File: src/rtl/axi_burst_writer.sv
// axi_burst_writer: AXI4 single-ID INCR burst write master (command -> AW, upstream beats -> W, B -> done/err)
// Ports: clk/rst (async active-high); cmd_valid/cmd_ready/cmd_addr/cmd_len command in;
// din_valid/din_ready/din_data upstream beats; done one-cycle completion pulse; err sticky bad-bresp flag;
// aw*_s_inf, w*_s_inf, b*_s_inf AXI4 write channels.
// Optional feature: define BRESP_CHECK_EN to latch err on a non-OKAY bresp; otherwise err is tied 0.
module axi_burst_writer #(
  parameter int DATA_W = 128,
  parameter int ADDR_W = 32,
  parameter int LEN_W = 8,
  parameter logic [3:0] AXI_ID = 4'd0
) (
  input  logic              clk,
  input  logic              rst,
  input  logic              cmd_valid,
  output logic              cmd_ready,
  input  logic [ADDR_W-1:0] cmd_addr,
  input  logic [LEN_W-1:0]  cmd_len,
  input  logic              din_valid,
  output logic              din_ready,
  input  logic [DATA_W-1:0] din_data,
  output logic              done,
  output logic              err,
  output logic [3:0]        awid_s_inf,
  output logic [ADDR_W-1:0] awaddr_s_inf,
  output logic [LEN_W-1:0]  awlen_s_inf,
  output logic [2:0]        awsize_s_inf,
  output logic [1:0]        awburst_s_inf,
  output logic              awvalid_s_inf,
  input  logic              awready_s_inf,
  output logic [DATA_W-1:0] wdata_s_inf,
  output logic              wlast_s_inf,
  output logic              wvalid_s_inf,
  input  logic              wready_s_inf,
  input  logic [3:0]        bid_s_inf,
  input  logic [1:0]        bresp_s_inf,
  input  logic              bvalid_s_inf,
  output logic              bready_s_inf
);
  typedef enum logic [1:0] {IDLE, ADDR, DATA, RESP} state_t;
  state_t state;
  logic [LEN_W-1:0] cnt, len_q;
  logic [ADDR_W-1:0] addr_q;
  logic in_data;
  assign in_data = state == DATA;
  assign cmd_ready = state == IDLE;
  assign awid_s_inf = AXI_ID;
  assign awaddr_s_inf = addr_q;
  assign awlen_s_inf = len_q;
  assign awsize_s_inf = 3'($clog2(DATA_W / 8));
  assign awburst_s_inf = 2'b01;
  assign awvalid_s_inf = state == ADDR;
  assign wvalid_s_inf = in_data && din_valid;
  assign wdata_s_inf = in_data ? din_data : '0;
  assign wlast_s_inf = in_data && cnt == len_q;
  assign din_ready = in_data && wready_s_inf;
  assign bready_s_inf = state == RESP;
  always_ff @(posedge clk or posedge rst)
    if (rst) begin
      state <= IDLE;
      cnt <= '0;
      len_q <= '0;
      addr_q <= '0;
      done <= 1'b0;
`ifdef BRESP_CHECK_EN
      err <= 1'b0;
`endif
    end else begin
      done <= 1'b0;
      case (state)
        IDLE: if (cmd_valid) begin
          addr_q <= cmd_addr;
          len_q <= cmd_len;
          cnt <= '0;
          state <= ADDR;
`ifdef BRESP_CHECK_EN
          err <= 1'b0;
`endif
        end
        ADDR: if (awready_s_inf) state <= DATA;
        DATA: if (din_valid && wready_s_inf) begin
          cnt <= cnt + LEN_W'(1);
          if (cnt == len_q) state <= RESP;
        end
        RESP: if (bvalid_s_inf) begin
          state <= IDLE;
          done <= 1'b1;
`ifdef BRESP_CHECK_EN
          if (bresp_s_inf != 2'b00) err <= 1'b1;
`endif
        end
        default: state <= IDLE;
      endcase
    end
`ifdef BRESP_CHECK_EN
  logic unused_b;
  assign unused_b = ^bid_s_inf;
`else
  logic unused_b;
  assign unused_b = ^{bid_s_inf, bresp_s_inf};
  assign err = 1'b0;
`endif
endmodule

File: config.mk
export PLATFORM = ihp-sg13g2
export DESIGN_NAME = axi_burst_writer
export DESIGN_NICKNAME = d
export VERILOG_FILES = /design/src/rtl/axi_burst_writer.sv
export SDC_FILE = /design/constraint.sdc
export NUM_CORES = 1
export LEC_CHECK = 0
export BUFFER_PORTS_ARGS = -buffer_cell sg13g2_buf_2
export CORE_MARGIN = 18
export CORE_UTILIZATION = 39
export DETAILED_ROUTE_END_ITERATION = 8
export HOLD_SLACK_MARGIN = 0.1
export PLACE_DENSITY = 0.83
export SETUP_SLACK_MARGIN = 0.15
export SYNTH_ARGS = -nofsm -noshare
export SYNTH_HDL_FRONTEND = slang
export SYNTH_SLANG_ARGS = --single-unit
File: constraint.sdc
create_clock -name clk -period 2.5 [get_ports clk]
set_input_delay 0.375 -clock clk [delete_from_list [all_inputs] [get_ports clk]]
set_output_delay 0.375 -clock clk [all_outputs]
set_load 0.01 [all_outputs]
; ---- Word-level counts from Yosys, hierarchy flattened
; Cells that the tools add are included.
; Widths: inputs -> output; s select.
[op_classes]
shift = 0
n_reduce_logical = 9
multipliers = 0
n_mux = 12
div_mod_pow = 0
magnitude_cmp = 0
addsub = 1
eq_ne = 9
n_bitwise = 0
[op_table]
columns = operator, count
row1 = $mux 128, 1
row2 = $mux 8, 2
row3 = $pmux 8 s2, 1
row4 = $mux 2, 5
row5 = $add 8x1->8 const B, 1
row6 = $eq 8x8->1, 1
row7 = $pmux 2 s4, 1
row8 = $ne 2x1->1 const B, 3
row9 = $reduce_and 5->1, 1
row10 = $eq 2x2->1 const B, 2
row11 = $logic_and 1x1->1, 4
row12 = $ne 2x2->1 const B, 2
row13 = $reduce_and 3->1, 1
row14 = $eq 2x1->1 const B, 1
row15 = $logic_not 2->1, 1
row16 = $mux 1, 2
row17 = $reduce_and 2->1, 1
row18 = $reduce_bool 2->1, 1
[word_totals]
n_memories = 0
elab_cells = 36
ff_bits = 51
inputBits = 181
romBits = 0
output_inout_bits = 185
latch_bits = 0
mem_bits_rw = 0

; ---- Longest topological paths before layout
; Gate-level depths: netlist of the first run.
[logic_depth]
depth_word = 4
mapped_depth = 5
depth_no_buf = 4

; ---- Worst setup path before layout of the first run
; No wires, ideal clock.
[synth_timing]
path_kind = register to output
from = reg state[1]
to = out wdata_s_inf[100]
arrival_time_ns = 0.758
setup_slack_ns = 1.367
stages_incl_launch_ff = 6
path_buffers = 3
path_cell_list = dfrbpq_1 nor2b_1 buf_2 buf_4 buf_2 and2_1
[synth_via]
elab_chain_len = 2
[synth_lines]
columns = item, line_no
row1 = from (decl), 40  ; state_t state;
row2 = from (signal assigned), 59  ; state <= IDLE;
row3 = from (signal assigned), 74  ; state <= ADDR;
row4 = from (signal assigned), 79  ; ADDR: if (awready_s_inf) state <= DATA;
row5 = $eq 2x2->1, 44  ; assign in_data = state == DATA;
row6 = $mux 128, 53  ; assign wdata_s_inf = in_data ? din_data : '0;
row7 = to (decl), 30  ; output logic [DATA_W-1:0] wdata_s_inf,
; No other way between the ends.

; ---- Worst setup path after layout of the first run
[layout_timing]
from = reg state[1]
to = out wdata_s_inf[8]
; Same word-level chain as after synthesis.

==> results of run 1 <==
==> how the worst max path moves through the flow <==
| stage | endpoint | slack [ps] | cells after the start | from |
|---|---|---|---|---|
| 2_1_floorplan | awaddr_s_inf[0] | 1020 | 1 | rst |
| 3_3_place_gp | wdata_s_inf[14] | 880 | 6 | state[1] |
| 3_5_place_dp | wdata_s_inf[18] | 840 | 6 | state[1] |
| 4_1_cts | wdata_s_inf[18] | 570 | 6 | state[1] |
| 5_1_grt | wdata_s_inf[8] | 410 | 6 | state[1] |
| 6_report | wdata_s_inf[8] | 610 | 6 | state[1] |
==> cell families (layout without fill, tap and decap cells) <==
logic type,Yosys count,in the layout,share of synthesized area (%)
other,2,10,0.271
buffers and inverters,36,404,6.56
XOR/XNOR,9,9,2.43
flip-flops,51,51,46.6
AND/OR/NAND/NOR,161,161,27.6
multiplexers,40,40,13.5
AO/OA/AOI/OAI,17,17,3.04
==> area by class of cell <==
cell class | count | area, um2
Clock buffer | 9 | 131
Clock inverter | 5 | 27.2
Fill cell | 681 | 4540
Inverter | 5 | 27.2
Multi-Input combinational cell | 227 | 2500
Sequential cell | 51 | 2500
Tie cell | 10 | 72.6
Timing Repair Buffer | 385 | 3430
==> worst register-to-register path: cells and delay by family (launching register included) <==
family	cells	stage delay [ps]
DFF	1	250
buffers and inverters	2	430
and+or+nand+nor	2	270
muxes	1	210
==> routing by layer <==
layer	GRT usage, %	up-vias
Metal4	0.313	4
Metal3	20.6	94
Metal1	-	1783
Metal2	29.4	1609
Metal5	0	-
==> flip-flops by register name, indices dropped and copies added, names as in the netlist <==
register	cells
done	1
state	2
awaddr_s_inf	32
awlen_s_inf	8
cnt	8
==> stage by stage <==
| stage | hold WS [ps] | util (%) | area [um2] | cells | worst slack, ps |
|---|---|---|---|---|---|
| final | 315 | 65.7 | 8680 | 692 | 609 |
| after global routing | 302 | 65.7 | 8680 | 692 | 414 |
| after CTS | 309 | 65.7 | 8680 | 692 | 573 |
| after detailed placement | 310 | 64.5 | 8530 | 678 | 840 |
| after global placement | 308 | 64.5 | 8530 | 678 | 875 |
| after floorplan | 290 | - | 5420 | 324 | 1020 |
==> synthesized netlist by cell type (2+ instances only) <==
| master | number |
|---|---|
| and2_1 | 135 |
| buf_4 | 2 |
| buf_8 | 4 |
| nand3_1 | 2 |
| mux2_1 | 40 |
| xor2_1 | 8 |
| a21oi_1 | 9 |
| dfrbpq_1 | 51 |
| buf_2 | 11 |
| nor2_1 | 4 |
| nand2_1 | 4 |
| nand2b_1 | 2 |
| o21ai_1 | 6 |
| nor2b_1 | 2 |
| nand3b_1 | 3 |
| or3_1 | 3 |
| nor4_1 | 2 |
| buf_1 | 14 |
| inv_1 | 5 |
==> where the power goes <==
part / switching, W / internal, W / total [W]
logic: 0.00105 / 0.00113 / 0.00218
clock network: 0.000174 / 0.000139 / 0.000313
registers: 0.000156 / 0.00159 / 0.00175
total: 0.00139 / 0.00286 / 0.00425
==> cells in the final DEF (no fill, tap or decap), drive strengths merged <==
| master | count |
|---|---|
| tielo | 8 |
| nand2b | 2 |
| nand3 | 2 |
| nor2 | 5 |
| and4 | 1 |
| a221oi | 1 |
| dfrbpq | 51 |
| or3 | 3 |
| nand3b | 3 |
| a21oi | 9 |
| buf | 394 |
| nor4 | 2 |
| nand4 | 1 |
| nor2b | 2 |
| and2 | 135 |
| inv | 10 |
| tiehi | 2 |
| a21o | 1 |
| nand2 | 4 |
| o21ai | 6 |
| mux2 | 40 |
| or2 | 1 |
| xnor2 | 1 |
| xor2 | 8 |
==> qor.yml, run 1 <==
relSlewSlack_pct: 89.6
die_w_um: 153
ir_drop_mv: 4.99
taps: 0
ant_nets: 0
cts_num_sinks: 51
io_buffers: 349
tns_ps: 0
drc: 0
cpPeakStageDelay_ps: 290
p_total_w: 0.00425
p_leak_nw: 352
critPathBufInv: 4
grt_max_degree: 9
rsz0062_at_grt: "false"
crit_arrival_ps: 1520
hold_depth: 2
routed-wl-metal4_um: 688
core_area_um2: 13200
final_hold_viol_count: 0
drt-metal2-wl_mm: 10.8
initial_utilization_pct: 40.6
cts-resized-gates: 0
fp-row-count: 30
grt_pass1_vias: 3630
hold_path.startpoint: "bvalid_s_inf"
drive_above_1_share_pct: 51.9
path_common_cell: "buf_1"
required_ps: 2120
ctsHoldBuffers: 0
status: "finished clean"
fin_crit_sh_pct: 75.6
vias_per_cell: 5.04
hold_end: "done"
clock_latency_ps: 240
ys_seq_area_share_pct: 46.6
worstSetupEndpointType: "primary output"
synth_top_area_cell: "dfrbpq_1"
area_growth_pct: 61.9
cts_setup_buffers: 0
syn-cell-area_um2: 5370
syn-instance-count: 316
num_vias: 3490
drt-initial-drc-count: 196
slowest_stage: "nor2b_1"
ctsLongestPathBuffers: 2
finalSetupViolations: 0
synth.area.top_cells: "dfrbpq_1 47%, and2_1 23%, mux2_1 14%"
wl_metal3_mm: 10.7
layout.nets: 870
r2r-end: "awaddr_s_inf[16]"
r2r-start: "state[1]"
worstPathCellList: "nor2b_1, buf_1, buf_1, buf_1, and2_1, buf_2"
drt_wl_total_mm: 22.2
yosysWarningCount: 1
root_buffer: "buf_4"
period_minus_slack_ps: 1890
path_clk_slew_ps: 50
antenna_found_initial: 0
tightest_slew_ps: 260
grt_pass1_wl_mm: 30.7
top_layer: "Metal5"
syn_avg_cell_area_um2: 17.0
rr_worst_depth: 5
routedWlPerCell_um: 32.1
dp_hpwl_mm: 19.9
num_io_pins: 366
ys_ff_latch: 51
cts_buffers: 9
maxSlewViolCount: 0
hold_class: "in2reg"
cts_tree: "done"
clock.fmax_mhz: 529
power_density_nw_per_um2: 489
start_kind: "flip-flop"
yosysTopAreaCellShare_pct: 46.6
ys_types: 28
ys.flop_type: "dfrbpq_1"
grt-ovfl-total: 0
antenna_cells: 0
die_y_um: 153
r2r_slack_ps: 1220
critPathKind: "reg2out"
htreeDepth: 3
die-area_um2: 23500
dr.pass1.iters: 4
skew_ps: 4.30
place_congestion: 0.755
crit_family: "buffers and inverters"
track_usage_pct: 12.3
cap_violations: 0
path_max_fanout: 8
drv_fanout: 0
No activity file was read; power rests on OpenSTA's default activity.
==> run 2: changes to the inputs <==
- ABC_AREA: default -> 1
- CORE_UTILIZATION: 39 -> 33
- PLACE_DENSITY: 0.83 -> 0.75
- clock period: 2.5 -> 1.53 ns (I/O delays scaled with it)
==> run 2 against run 1 <==
Via count decreased by 0.54%. Clock power rose by 62%. Non-clock buffer count up 7. Die area increased by 13%. Synthesized cell count grew 3.5%. Routed wire length up 0.11%.
==> qor.yml, run 2 <==
status: "finished clean"
path_max_fanout: 8
drt_wl_total_mm: 22.2
synth_top_area_cell: "dfrbpq_1"
fillers: 859
post-synth-top-count-cell: "nor2b_1"
grt_pass1_vias: 3525
hold_class: "in2reg"
cap_violations: 0
synth_xor_area_share_pct: 2.19
syn-cell-area_um2: 5310
power_density_nw_per_um2: 774
finalSetupViolations: 0
path_clk_slew_ps: 50
grt-ovfl-total: 0
final_hold_viol_count: 0
fp-row-count: 33
crit_arrival_ps: 1060
dr.pass1.iters: 4
root_buffer: "buf_4"
worstSetupEndpointType: "primary output"
required_ps: 1300
core_area_um2: 15700
initial_utilization_pct: 33.7
synth.area.top_cells: "dfrbpq_1 47%, nor2b_1 23%, mux2_1 14%"
io_buffers: 349
relSlewSlack_pct: 91.2
cts_tree: "done"
dp_hpwl_mm: 20.1
p_total_w: 0.00684
vias_per_cell: 4.88
antenna_cells: 0
tns_ps: 0
ant_nets: 0
synth_compound_area_share_pct: 1.40
multi_input_area_um2: 2500
place_inst: 695
routedWlPerCell_um: 31.3
grt_max_degree: 9
top_layer: "Metal4"
ys.flop_type: "dfrbpq_1"
rsz0062_at_grt: "true"
final_common_cell: "buf_2"
drt-initial-drc-count: 178
final_util_pct: 56.1
dpl_cell_area_um2: 8600
synth_common_cells: "133 x nor2b_1, 51 x dfrbpq_1, 40 x mux2_1"
ctsLongestPathBuffers: 2
syn_avg_cell_area_um2: 16.2
cts_buffers: 9
cts_num_sinks: 51
clock_latency_ps: 230
period_minus_slack_ps: 1290
ys_seq_area_share_pct: 47.1
largest_register_ffs: 32
drc: 0
synth-simple-area-share_pct: 29.6
syn-instance-count: 327
track_usage_pct: 10.5
drv_fanout: 0
htreeDepth: 3
place_congestion: 0.637
finalNonFillerCells: 711
area_growth_pct: 66.4
fin_crit_sh_pct: 84.5
skew_ps: 4.10
num_vias: 3471
wl_metal3_mm: 11.0
taps: 0
tightest_slew_ps: 220
layout.nets: 889
critPathKind: "reg2out"
final_cell_mix: "366 x buf_2, 130 x nor2b_1, 49 x dfrbpq_1"
num_io_pins: 366
yosysTopAreaCellShare_pct: 47.1
ys_types: 25
die-area_um2: 26500
clock.fmax_mhz: 773
drt-metal2-wl_mm: 10.7
regArea_um2: 2500
routed-wl-metal4_um: 550
start_kind: "flip-flop"
die_y_um: 163
synth_comb_area_leader: "simple AND/OR/NAND/NOR gates"
ys_ff_latch: 51
fin_area_um2: 8830
ctsHoldBuffers: 0
yosysWarningCount: 1
antenna_found_initial: 0
maxSlewViolCount: 0
die_w_um: 163
muxShareOfSynthArea_pct: 13.7
ir_drop_mv: 12.5
drive_above_1_share_pct: 54.9
grt_pass1_wl_mm: 30.0
p_leak_nw: 507
==> run 2: cell types whose count changed after synthesis, moves of 5 or more <==
cell	previous run	this run
a21oi_1	9	4
and2_1	135	1
buf_1	14	24
buf_2	11	4
inv_1	5	11
nand2_1	4	14
nor2_1	4	13
nor2b_1	2	133
xnor2_1	1	8
xor2_1	8	0
==> run 2: power breakdown <==
part / switching, W / internal (W)
registers: 0.000239 / 0.00262
logic: 0.00176 / 0.00171
clock network: 0.000281 / 0.000227
total: 0.00228 / 0.00456
==> run 2: final cells by class <==
type / instances / area share (%)
repair buffers: 392 / 40.0
flip-flops and latches: 51 / 28.3
multi-input cells: 232 / 28.3
clock buffers: 9 / 1.48
tie cells: 10 / 0.822
inverters: 12 / 0.761
clock inverters: 5 / 0.308
==> run 2: routing by layer <==
layer	vias to the layer above	GRT usage (%)
Metal1	1806	-
Metal2	1605	24.6
Metal3	60	18.1
Metal4	0	0
Metal5	-	0
==> run 2: path summary, 6_finish.rpt <==
| kind | start | end | slack [ps] | depth (start not counted) |
|---|---|---|---|---|
| worst max-delay path | state[0] | wdata_s_inf[74] | 240 | 7 |
| worst min-delay path | bvalid_s_inf | done | 160 | 3 |
| max in group asynchronous | rst | awlen_s_inf[7] | 810 | 4 |
| worst max register to register | state[1] | awaddr_s_inf[13] | 280 | 5 |
| worst min register to register | state[1] | done | 320 | 2 |
| min in group asynchronous | rst | awaddr_s_inf[9] | 300 | 2 |
==> run 2: critical path, stage by stage (launching register included) <==
cell and delay (ps):
dfrbpq_2 200, inv_2 30, nand2_2 80, buf_2 120, buf_2 120, buf_2 120, nor2b_1 60, buf_2 100
==> run 2: through the flow <==
step / setup WS (ps) / hold slack [ps]
4_1_cts: 147 / 152
3_5_place_dp: 276 / 302
3_3_place_gp: 309 / 299
6_report: 237 / 163
2_1_floorplan: 200 / 282
5_1_grt: 138 / 142
==> run 2: logic make-up after synthesis <==
| logic type | after synthesis |
|---|---|
| mux | 40 |
| compound gates | 8 |
| buf+inv | 42 |
| simple gates | 176 |
| xor+xnor | 8 |
| other cells | 2 |
| flops | 51 |
==> run 2: repair_timing <==
item | CTS | global route
gates resized for setup | 6 | 16
setup buffers | 0 | 2
gates cloned | 0 | 0
endpoints found under the hold margin | 0 | 0
endpoints found under the setup margin | 32 | 69
==> run 3: changes to the inputs <==
- CORE_UTILIZATION: 33 -> 37
- PLACE_DENSITY: 0.75 -> 0.79
- clock period: 1.53 -> 1.2 ns (I/O delays scaled with it)
==> run 3 against run 2 <==
The flow now finishes with violations (negative setup slack). Global-route usage is 1.7 points higher. Sequential cell count is the same. Critical path depth unchanged. Sequential share of layout area down 4.1 points. Non-clock buffer count rose by 18.
==> qor.yml, run 3 (synthesized netlist as in run 2, its figures left out) <==
status: "complete, but fails checks"
violations: "negative setup slack"
ctsHoldBuffers: 0
cts_tree: "done"
clock_latency_ps: 230
worstSetupEndpointType: "primary output"
vias_per_cell: 5.36
fp-row-count: 31
largest_register_ffs: 32
start_kind: "flip-flop"
grt_pass1_wl_mm: 31.4
wl_metal3_mm: 12.4
use_metal2_pct: 28.9
r2r_slack_ps: 130
num_io_pins: 366
p_leak_nw: 351
finalNonFillerCells: 729
final_common_cell: "buf_2"
slowest_stage: "dfrbpq_2"
crit_arrival_ps: 1040
fin_area_um2: 10400
antenna_found_initial: 0
hold_depth: 3
dr.pass1.iters: 4
use_metal3_pct: 20.6
final_util_pct: 74.4
routed-wl-metal4_mm: 1.72
path_clk_slew_ps: 50
rr_worst_depth: 9
skew_ps: 6.49
die-area_um2: 24300
tns_ps: -24.5
drc: 0
track_usage_pct: 12.2
place_inst: 692
drt-initial-drc-count: 279
initial_utilization_pct: 38.0
antenna_cells: 0
final_hold_viol_count: 0
cts_buffers: 9
cpPeakStageDelay_ps: 200
htreeDepth: 3
layout.nets: 907
ctsLongestPathBuffers: 2
hold_class: "in2reg"
cts_num_sinks: 51
busiest_layer: "Metal2"
fin_crit_sh_pct: 102
taps: 0
place_congestion: 0.622
routedWlPerCell_um: 36.8
relSlewSlack_pct: 91.1
drive_above_1_share_pct: 70.9
finalSetupViolations: 3
io_buffers: 349
dp_hpwl_mm: 20.6
die_w_um: 156
drt_wl_total_mm: 26.8
path_max_fanout: 8
area_growth_pct: 95.7
num_vias: 3910
dpl_cell_area_um2: 8620
cap_violations: 0
root_buffer: "buf_4"
final_cell_mix: "346 x buf_2, 92 x nor2b_2, 41 x nor2b_1"
ant_nets: 0
clock.fmax_mhz: 820
grt-ovfl-total: 0
core_area_um2: 13900
p_total_w: 0.0112
fillers: 555
period_minus_slack_ps: 1220
drv_fanout: 0
maxSlewViolCount: 0
grt_pass1_vias: 3617
grt_max_degree: 9
path_common_cell: "buf_16"
required_ps: 1020
power_density_nw_per_um2: 1070
tightest_slew_ps: 223
worstPathCellList: "inv_2, nand2_2, buf_8, buf_16, buf_16, nor2b_1, buf_2"
die_y_um: 156
drt-metal2-wl_mm: 12.6
ir_drop_mv: 16.6
metal4_usage_pct: 0.228
rsz0062_at_grt: "true"
critPathKind: "reg2out"
fin_ws_ps: -18.8
## run 3: cell type report
type / count / area (um2) / share of cell area, %
Inverter: 12 / 68.9 / 0.664
Clock inverter: 5 / 27.2 / 0.262
Tie cell: 10 / 72.6 / 0.699
Clock buffer: 9 / 131 / 1.26
Sequential cell: 51 / 2520 / 24.3
Timing Repair Buffer: 410 / 4730 / 45.6
Multi-Input combinational cell: 232 / 2830 / 27.3
## run 3: worst max-delay path, delay by kind of cell, from the launching register on
family / cells / cell delay [ps]
buf+inv: 5 / 440
simple gates: 2 / 150
flops: 1 / 200
## run 3: report_power, final
group | switching, W | total [W] | internal, W
Sequential | 0.000315 | 0.00368 | 0.00337
Clock | 0.000352 | 0.000641 | 0.000289
Combinational | 0.00293 | 0.00683 | 0.00390
## run 3: repair_timing
item,in CTS,in global routing
endpoints found under the setup margin,163,168
pin swaps,4,4
gates resized for setup,94,117
setup buffers,9,14
## run 3: through the flow
stage	setup WS (ps)	hold slack, ps
after floorplan	275	277
after global placement	107	296
after detailed placement	89.8	306
after CTS	55.7	114
after global routing	-76.4	104
final	-18.8	113
## run 3: metal layers
| layer | part of all wire, % | up-vias |
|---|---|---|
| Metal5 | 0.17 | - |
| Metal4 | 6.4 | 4 |
| Metal3 | 46 | 202 |
| Metal2 | 47 | 1854 |
| Metal1 | - | 1850 |
## run 3: worst paths after layout
check | startpoint | endpoint
setup reg to reg | state[1] | cnt[6]
setup / recovery | state[0] | wdata_s_inf[100]
max in group asynchronous | rst | awlen_s_inf[3]
hold / removal | bvalid_s_inf | done
min in group asynchronous | rst | awaddr_s_inf[21]
hold reg to reg | cnt[4] | cnt[4]
